File: config.mk
export PLATFORM = asap7
export DESIGN_NAME = dma_copy_ctrl
export DESIGN_NICKNAME = d
export VERILOG_FILES = /design/src/rtl/dma_pkg.sv /design/src/rtl/dma_ptr_unit.sv /design/src/rtl/dma_copy_ctrl.sv
export SDC_FILE = /design/constraint.sdc
export NUM_CORES = 1
export LEC_CHECK = 0
export BUFFER_PORTS_ARGS = -buffer_cell BUFx2_ASAP7_75t_R
export CAP_MARGIN = 10
export CORE_MARGIN = 0.75
export CORE_UTILIZATION = 56
export CORNER = BC
export DETAILED_ROUTE_END_ITERATION = 12
export GPL_ROUTABILITY_DRIVEN = 1
export HOLD_SLACK_MARGIN = 3.0
export PLACE_DENSITY_LB_ADDON = 0.25
export SLEW_MARGIN = 20
export SYNTH_ARGS = -nofsm -noshare
export SYNTH_HDL_FRONTEND = slang
export SYNTH_SLANG_ARGS = --single-unit
File: constraint.sdc
# times in ps, capacitances in fF
create_clock -name CLK -period 240 [get_ports CLK]
set_input_delay 0 -clock CLK [delete_from_list [all_inputs] [get_ports CLK]]
set_output_delay 0 -clock CLK [all_outputs]
set_load 1 [all_outputs]
File: src/rtl/dma_pkg.sv
// dma_pkg
//   Shared types and default widths for the DMA copy sequencer.
//   state_t : sequencer states (IDLE, READ, WRITE, DONE), 2-bit encoded.
//   *_DEF   : default address / length / data widths used by the modules.
package dma_pkg;

  localparam int ADDR_W_DEF = 16;
  localparam int LEN_W_DEF  = 16;
  localparam int DATA_W_DEF = 8;

  typedef enum logic [1:0] {
    IDLE  = 2'd0,
    READ  = 2'd1,
    WRITE = 2'd2,
    DONE  = 2'd3
  } state_t;

endpackage

File: src/rtl/dma_ptr_unit.sv
// dma_ptr_unit
//   Source pointer, destination pointer and remaining-byte counter for the
//   DMA copy sequencer. Pointers wrap silently modulo 2**ADDR_W.
// Ports
//   CLK, nRST          clock, asynchronous active-low reset
//   load               capture src_in/dst_in/len_in (wins over inc/dec)
//   src_in, dst_in     base addresses to load
//   len_in             byte count to load
//   src_inc            advance source pointer by one
//   dst_inc            advance destination pointer by one
//   rem_dec            decrement remaining count by one
//   src_ptr, dst_ptr   current pointers
//   remaining          bytes still to be written
//   rem_is_one         remaining == 1 (current write is the last byte)
module dma_ptr_unit
  import dma_pkg::*;
#(
  parameter int ADDR_W = ADDR_W_DEF,
  parameter int LEN_W  = LEN_W_DEF
) (
  input  logic              CLK,
  input  logic              nRST,
  input  logic              load,
  input  logic [ADDR_W-1:0] src_in,
  input  logic [ADDR_W-1:0] dst_in,
  input  logic [LEN_W-1:0]  len_in,
  input  logic              src_inc,
  input  logic              dst_inc,
  input  logic              rem_dec,
  output logic [ADDR_W-1:0] src_ptr,
  output logic [ADDR_W-1:0] dst_ptr,
  output logic [LEN_W-1:0]  remaining,
  output logic              rem_is_one
);

  always_ff @(posedge CLK or negedge nRST) begin
    if (!nRST) begin
      src_ptr   <= '0;
      dst_ptr   <= '0;
      remaining <= '0;
    end else if (load) begin
      src_ptr   <= src_in;
      dst_ptr   <= dst_in;
      remaining <= len_in;
    end else begin
      if (src_inc) src_ptr   <= src_ptr + ADDR_W'(1);
      if (dst_inc) dst_ptr   <= dst_ptr + ADDR_W'(1);
      if (rem_dec) remaining <= remaining - LEN_W'(1);
    end
  end

  assign rem_is_one = (remaining == LEN_W'(1));

endmodule

File: src/rtl/dma_copy_ctrl.sv
// dma_copy_ctrl
//   Byte-copy sequencer: reads one byte from the source pointer, loads it
//   into the external holding register, writes the holding register to the
//   destination pointer, and repeats for LEN bytes.
// Ports
//   CLK, nRST              clock, asynchronous active-low reset
//   start                  begin a transfer (accepted only when idle)
//   abort                  cancel the current transfer
//   src_addr, dst_addr     base addresses, sampled on accepted start
//   length                 byte count, sampled on accepted start
//   mem_ren, mem_wen       memory read / write request, held until mem_ready
//   mem_addr, mem_wdata    memory address and write data
//   mem_rdata, mem_ready   memory read data and completion
//   reg_wen, reg_wdata     holding-register load strobe and data
//   reg_data               holding-register contents
//   busy                   not idle
//   done, aborted          one-cycle completion / cancellation pulses
//
// state | meaning
// ------+------------------------------------------------------------
// IDLE  | waiting for start; no memory strobes
// READ  | mem_ren at src_ptr; read data goes straight to holding reg
// WRITE | mem_wen at dst_ptr with holding-register contents
// DONE  | one cycle with done high, then back to IDLE
module dma_copy_ctrl
  import dma_pkg::*;
#(
  parameter int ADDR_W = ADDR_W_DEF,
  parameter int LEN_W  = LEN_W_DEF,
  parameter int DATA_W = DATA_W_DEF
) (
  input  logic              CLK,
  input  logic              nRST,
  input  logic              start,
  input  logic              abort,
  input  logic [ADDR_W-1:0] src_addr,
  input  logic [ADDR_W-1:0] dst_addr,
  input  logic [LEN_W-1:0]  length,
  output logic              mem_ren,
  output logic              mem_wen,
  output logic [ADDR_W-1:0] mem_addr,
  output logic [DATA_W-1:0] mem_wdata,
  input  logic [DATA_W-1:0] mem_rdata,
  input  logic              mem_ready,
  output logic              reg_wen,
  output logic [DATA_W-1:0] reg_wdata,
  input  logic [DATA_W-1:0] reg_data,
  output logic              busy,
  output logic              done,
  output logic              aborted
);

  state_t            state;
  logic [ADDR_W-1:0] src_ptr;
  logic [ADDR_W-1:0] dst_ptr;
  logic [LEN_W-1:0]  remaining;
  logic              rem_is_one;
  logic              load;
  logic              rd_fire;
  logic              wr_fire;

  // A request completes only when the memory is ready and no abort is
  // being taken; abort wins so nothing advances on the abort cycle.
  assign load    = (state == IDLE) && start;
  assign rd_fire = (state == READ)  && mem_ready && !abort;
  assign wr_fire = (state == WRITE) && mem_ready && !abort;

  dma_ptr_unit #(
    .ADDR_W (ADDR_W),
    .LEN_W  (LEN_W)
  ) u_ptr (
    .CLK        (CLK),
    .nRST       (nRST),
    .load       (load),
    .src_in     (src_addr),
    .dst_in     (dst_addr),
    .len_in     (length),
    .src_inc    (rd_fire),
    .dst_inc    (wr_fire),
    .rem_dec    (wr_fire),
    .src_ptr    (src_ptr),
    .dst_ptr    (dst_ptr),
    .remaining  (remaining),
    .rem_is_one (rem_is_one)
  );

  // done/aborted are set on the transition, so they are high exactly in
  // the first cycle of DONE / of the IDLE that follows an abort.
  always_ff @(posedge CLK or negedge nRST) begin
    if (!nRST) begin
      state   <= IDLE;
      done    <= 1'b0;
      aborted <= 1'b0;
    end else begin
      done    <= 1'b0;
      aborted <= 1'b0;
      case (state)
        IDLE: begin
          if (start) begin
            if (length == '0) begin
              state <= DONE;
              done  <= 1'b1;
            end else begin
              state <= READ;
            end
          end
        end
        READ: begin
          if (abort) begin
            state   <= IDLE;
            aborted <= 1'b1;
          end else if (mem_ready) begin
            state <= WRITE;
          end
        end
        WRITE: begin
          if (abort) begin
            state   <= IDLE;
            aborted <= 1'b1;
          end else if (mem_ready) begin
            if (rem_is_one) begin
              state <= DONE;
              done  <= 1'b1;
            end else begin
              state <= READ;
            end
          end
        end
        DONE: begin
          state <= IDLE;
          if (abort) aborted <= 1'b1;
        end
        default: state <= IDLE;
      endcase
    end
  end

  // Strobes and address decode directly from the state register, so they
  // stay stable across stalls and drop the cycle after an abort.
  assign busy      = (state != IDLE);
  assign mem_ren   = (state == READ);
  assign mem_wen   = (state == WRITE);
  assign mem_addr  = (state == READ)  ? src_ptr :
                     (state == WRITE) ? dst_ptr : '0;
  assign mem_wdata = (state == WRITE) ? reg_data : '0;

  // Read data is forwarded to the holding register in the completing cycle.
  assign reg_wen   = rd_fire;
  assign reg_wdata = rd_fire ? mem_rdata : '0;

endmodule

==> results of run 1 <==
## layer usage
layer / vias up / part of all wire / GRT usage
M4: 72 / 0.12 / 0.0337
M1: 2163 / - / -
M5: 0 / 0.031 / 0.0322
M7: - / 0 / 0
M3: 515 / 0.53 / 0.306
M6: 0 / 0 / 0
M2: 3048 / 0.32 / 0.303
## worst reg2reg max path: stages, from the launching register on
cell and delay [ps]:
DFFASRHQNx1 48, BUFx3 32, AND3x1 33, BUFx6f 22, OR3x1 23, OAI21x1 8, BUFx2 17, NOR3x1 9
BUFx2 15
## layout by cell type, fill, tap and decap left out, types with 4 or more instances in the layout
cell type / instances
AO21x1: 23
OR3x1: 15
OR2x2: 14
AO211x2: 6
OA211x2: 12
AO32x1: 13
AO22x1: 5
AND4x1: 13
BUFx3: 18
NOR2x1: 12
NAND2x1: 13
BUFx2: 270
AND5x1: 12
AND2x2: 40
OR4x1: 20
AO31x2: 7
OAI22x1: 12
DFFASRHQNx1: 52
NOR3x1: 4
AND3x1: 20
OR5x1: 13
OAI21x1: 8
TIEHIx1: 52
AOI221x1: 5
INVx1: 48
AO221x1: 6
NAND3x1: 4
## through the flow
step	setup slack [ps]	cell area (µm²)
3_3_place_gp	43.6	69.3
5_1_grt	12.6	81.6
3_5_place_dp	41.5	69.3
4_1_cts	10.3	79.7
6_report	22.8	81.6
2_1_floorplan	35.2	60.2
## power breakdown
part           switching [W]  internal [W]  total, W
sequential          0.000179      0.000500  0.000679
clock               0.000116     0.0000541  0.000170
combinational       0.000473      0.000504  0.000977
## area by class of cell
cell class,count,share of cell area
sequential,52,0.242
multi-input combinational,294,0.409
inverter,49,0.0265
tie,52,0.0279
tap,74,0.0265
clock inverter,2,0.00214
timing repair buffer,285,0.260
clock buffer,6,0.00661
## sequential cells by signal, summed over array words and instances (netlist names)
signal / count
done: 1
state: 2
aborted: 1
u_ptr.remaining: 16
u_ptr.src_ptr: 16
u_ptr.dst_ptr: 16
## path summary, 6_finish.rpt
kind | endpoint | cells after the start | startpoint
min in group CLK | u_ptr.src_ptr[6]$_DFFE_PN0P_ | 5 | src_addr[6]
worst min-delay path | u_ptr.src_ptr[15]$_DFFE_PN0P_ | 4 | nRST
max in group asynchronous | u_ptr.remaining[9]$_DFFE_PN0P_ | 5 | nRST
worst max register to register | u_ptr.remaining[13]$_DFFE_PN0P_ | 8 | state[0]$_DFFE_PN0P_
worst min register to register | u_ptr.remaining[15]$_DFFE_PN0P_ | 2 | u_ptr.remaining[15]$_DFFE_PN0P_
worst max-delay path | reg_wdata[1] | 5 | state[0]$_DFFE_PN0P_
## what timing repair did
item,in CTS,in global routing
setup endpoints to repair,0,1
hold buffers,133,26
gates resized for setup,0,1
endpoints found under the hold margin,104,67
## kinds of logic after synthesis
family,share of synthesized area
simple gates,0.313
compound gates,0.248
buf+inv,0.0842
flops,0.340
xor+xnor,0.0138
other cells,0.000754
==> flow_summary.ini, run 1 <==
[synth]
syn_area_um2 = 58.0
synth_area_leaders = DFFASRHQNx1, AND2x2, BUFx2
synth_flop_cell = DFFASRHQNx1
synthArstFlopShare = 1.00
synthTopCellsByCount = DFFASRHQNx1, INVx1, AND2x2
yosysWarnings = 1
ys_types = 37
synth.most_common_cell = DFFASRHQNx1
synth_seq_area_share = 0.340
synth_cells = 433
syn_area_per_cell_um2 = 0.134
synth_top_area_cell = DFFASRHQNx1
netlist.area_leader.share = 0.340
ys_seq_elements = 52

[drt]
wl_per_cell_um = 1.95
drt-total-wl_mm = 1.59
route.detailed.drc = 0
first_pass_iters = 4
first_iter_violations = 148
vias_per_cell = 7.12
wl_m2_um = 503
detail-route-antenna-nets = 0
vias = 5798
wl_m4_um = 198
route.m3.wl_um = 835

[clock_tree]
clock_sinks = 52
clkTransAtPathRegs_ps = 37
numCtsBuffers = 5
worstSkewPairLatency_ps = 47
cts_tree = built
clock-root-buffer = BUFx2
clockBufferDepth = 2
post-cts-setup-buffers = 0
h-tree-depth = 2

[global_route]
grt_max_degree = 53
grt_pass1_vias = 5421
track_usage = 0.139
grt_pass1_wl_mm = 2.49
gr-total-overflow = 0

[critical_path]
path_buf_inv = 3
worst-r2r-setup-slack_ps = 24
path_delay_family = buffers and inverters
worstSetupEndpointType = output port
cpMaxStageDelayCell = DFFASRHQNx1
crit_type = flop to output port
crit_arrival_ps = 217
critPathMaxFanout = 25
max_stage_delay_ps = 48
crit_chain = BUFx3, OR4x1, INVx2, AND2x2, BUFx2
required_ps = 240
critical_path.startpoint_type = flop

[power_and_ir_drop]
ir_drop_mv = 9.00
powerDensity_mw_per_mm2 = 22400
power_w = 0.00183
p_leak_nw = 41.8

[floorplan]
rows = 37
die_w_um = 11.7
initial_utilization = 0.572
die_area_um2 = 136
die_h_um = 11.7
pin_count = 107
coreArea_um2 = 101

[finish]
fin_util = 0.804
fillCellCount = 474
fin_cells = 814
num_antenna_cells = 0
drive_gt1_frac = 0.522
synthToLayoutAreaGrowth_pct = 40.6
multiInputGateArea_um2 = 33.4
nets = 808
register_area_um2 = 19.7

[status]
status = finished clean

[sta]
finalHoldViolCount = 0
layout_min_cycle_time_ps = 217
fmax_mhz = 4600
setup-violations-final = 0
clock_skew_ps = 4.88
slew_violations = 0
min_period_over_period = 0.905
slew_headroom = 0.620
hold_ws_ps = 2.17
setup-tns-final_ps = 0
worst_pin_slew_ps = 122
rsz0062_at_grt = false

[flow_run]
drv_cap = 0

[placement]
hpwl_mm = 1.03
place_inst = 647
io_buffer_count = 106
globalplace.congestion = 0.577

[worst_hold_path]
hp-class = input pin to async pin
No activity file was read; power rests on OpenSTA's default activity.
==> inputs of run 2 (changes only) <==
Settings changed: GPL_TIMING_DRIVEN set to 0.
==> run 2 against run 1 <==
Effect of this change: hold slack better by 2.4 ps; flip-flop and latch count stayed put; power is 3.4% higher; combinational power up 2.0%; wire length rose by 9.3%; global-route usage increased by 1.6 points; maximum frequency shrank 7.0%.
==> flow_summary.ini, run 2 (synthesis gave the netlist of run 1 again) <==
[critical_path]
worstSetupEndpointType = output port
crit_type = flop to output port
worst-r2r-setup-slack_ps = 14
critical_path.startpoint_type = flop
required_ps = 240
crit_arrival_ps = 234
critPathMaxFanout = 10

[global_route]
gr-total-overflow = 0
grt_pass1_wl_mm = 2.71
grt_pass1_vias = 5666
grt_max_degree = 44
track_usage = 0.155

[floorplan]
rows = 37
initial_utilization = 0.572
die_area_um2 = 136
die_w_um = 11.7
die_h_um = 11.7
coreArea_um2 = 101
pin_count = 107

[placement]
hpwl_mm = 1.16
place_inst = 664
placed_area_um2 = 70.1
io_buffer_count = 106
globalplace.congestion = 0.614

[sta]
slew_violations = 0
clock_skew_ps = 4.76
hold_ws_ps = 4.61
setup-violations-final = 0
worst_pin_slew_ps = 162
setup-tns-final_ps = 0
min_period_over_period = 0.973
finalHoldViolCount = 0
slew_headroom = 0.493
fmax_mhz = 4280
layout_min_cycle_time_ps = 234

[finish]
synthToLayoutAreaGrowth_pct = 41.2
fillCellCount = 474
layout_commonest_cell = BUFx2
fin_util = 0.808
fin_area_um2 = 81.9
fin_cells = 819
num_antenna_cells = 0
reg_top3 = u_ptr.dst_ptr: 16 flops, u_ptr.remaining: 16 flops, u_ptr.src_ptr: 16 flops
multiInputGateArea_um2 = 33.4
nets = 813
final_cell_mix = BUFx2, DFFASRHQNx1, TIEHIx1, INVx1, AND2x2
register_area_um2 = 19.7
drive_gt1_frac = 0.523

[power_and_ir_drop]
powerDensity_mw_per_mm2 = 23000
ir_drop_mv = 10.5
netSwitchingPower_w = 0.000781
switching_share = 0.414
clkPwrFrac = 0.113
pwr-share-comb = 0.528
p_leak_nw = 42.0
intPower_w = 0.00111
seqPwrFrac = 0.359

[clock_tree]
clkTransAtPathRegs_ps = 37
post-cts-setup-buffers = 0
clock-root-buffer = BUFx2
clockBufferDepth = 2
h-tree-depth = 2
numCtsBuffers = 5
cts_tree = built
worstSkewPairLatency_ps = 45
clock_sinks = 52

[worst_hold_path]
hp-class = input pin to flop

[status]
status = finished clean

[drt]
route.detailed.drc = 0
first_pass_iters = 6
detail-route-antenna-nets = 0
drt-total-wl_mm = 1.73
wl_per_cell_um = 2.12
first_iter_violations = 157
vias_per_cell = 7.31
vias = 5988

[flow_run]
drv_cap = 0
## run 2: cell count changes in the layout (fill, tap and decap cells not counted), sizes merged
cell / change
INV: -2
BUF: +7
## run 2: worst paths after layout
kind | start | to | cells after the start
min reg2reg | u_ptr.remaining[15]$_DFFE_PN0P_ | u_ptr.remaining[15]$_DFFE_PN0P_ | 2
max | state[1]$_DFFE_PN0P_ | reg_wdata[1] | 7
max in group asynchronous | nRST | u_ptr.remaining[1]$_DFFE_PN0P_ | 5
min in group asynchronous | nRST | u_ptr.dst_ptr[7]$_DFFE_PN0P_ | 4
min | length[13] | u_ptr.remaining[13]$_DFFE_PN0P_ | 6
max reg2reg | u_ptr.src_ptr[1]$_DFFE_PN0P_ | u_ptr.src_ptr[6]$_DFFE_PN0P_ | 6
## run 2: area by class of cell
class,instances,share of cell area
repair buffers,253,0.225
multi-input cells,294,0.408
flip-flops and latches,52,0.241
tie cells,52,0.0278
clock buffers,8,0.0123
plain buffers,37,0.0340
inverters,49,0.0262
well taps,74,0.0263
## run 2: layer usage
metal,wire length (µm),vias up,global-route usage,share of wire
M4,254,78,0.0485,0.15
M1,-,2173,-,-
M7,0,-,0,0
M3,904,646,0.339,0.52
M5,54,2,0.0374,0.031
M2,518,3089,0.329,0.30
M6,1,0,0,0.00058
## run 2: power by group through the flow
stage,registers [W],clock network (W),logic (W)
6_report,0.000676,0.000213,0.000997
4_1_cts,0.000668,0.000213,0.000969
2_1_floorplan,0.000651,0,0.000697
5_1_grt,0.000683,0.000222,0.00103
3_5_place_dp,0.000678,0,0.000868
3_3_place_gp,0.000674,0,0.000856
## run 2: worst max-delay path: stages (launching register included)
cell,delay (ps)
DFFASRHQNx1,53
INVx1,14
BUFx3,22
OR4x1,32
INVx1,15
BUFx3,21
AND2x2,17
BUFx2,13
## run 2: per-stage QoR
stage	worst slack, ps	total power (W)
2_1_floorplan	35.2	0.00135
3_3_place_gp	27.2	0.00153
3_5_place_dp	26.4	0.00155
4_1_cts	0.822	0.00185
5_1_grt	-0.394	0.00194
6_report	6.44	0.00189
## run 2: timing repair
item	4_1_cts	5_1_grt
hold endpoints to repair	103	8
endpoints found under the setup margin	0	18
resized for setup	0	3
hold buffers	135	12
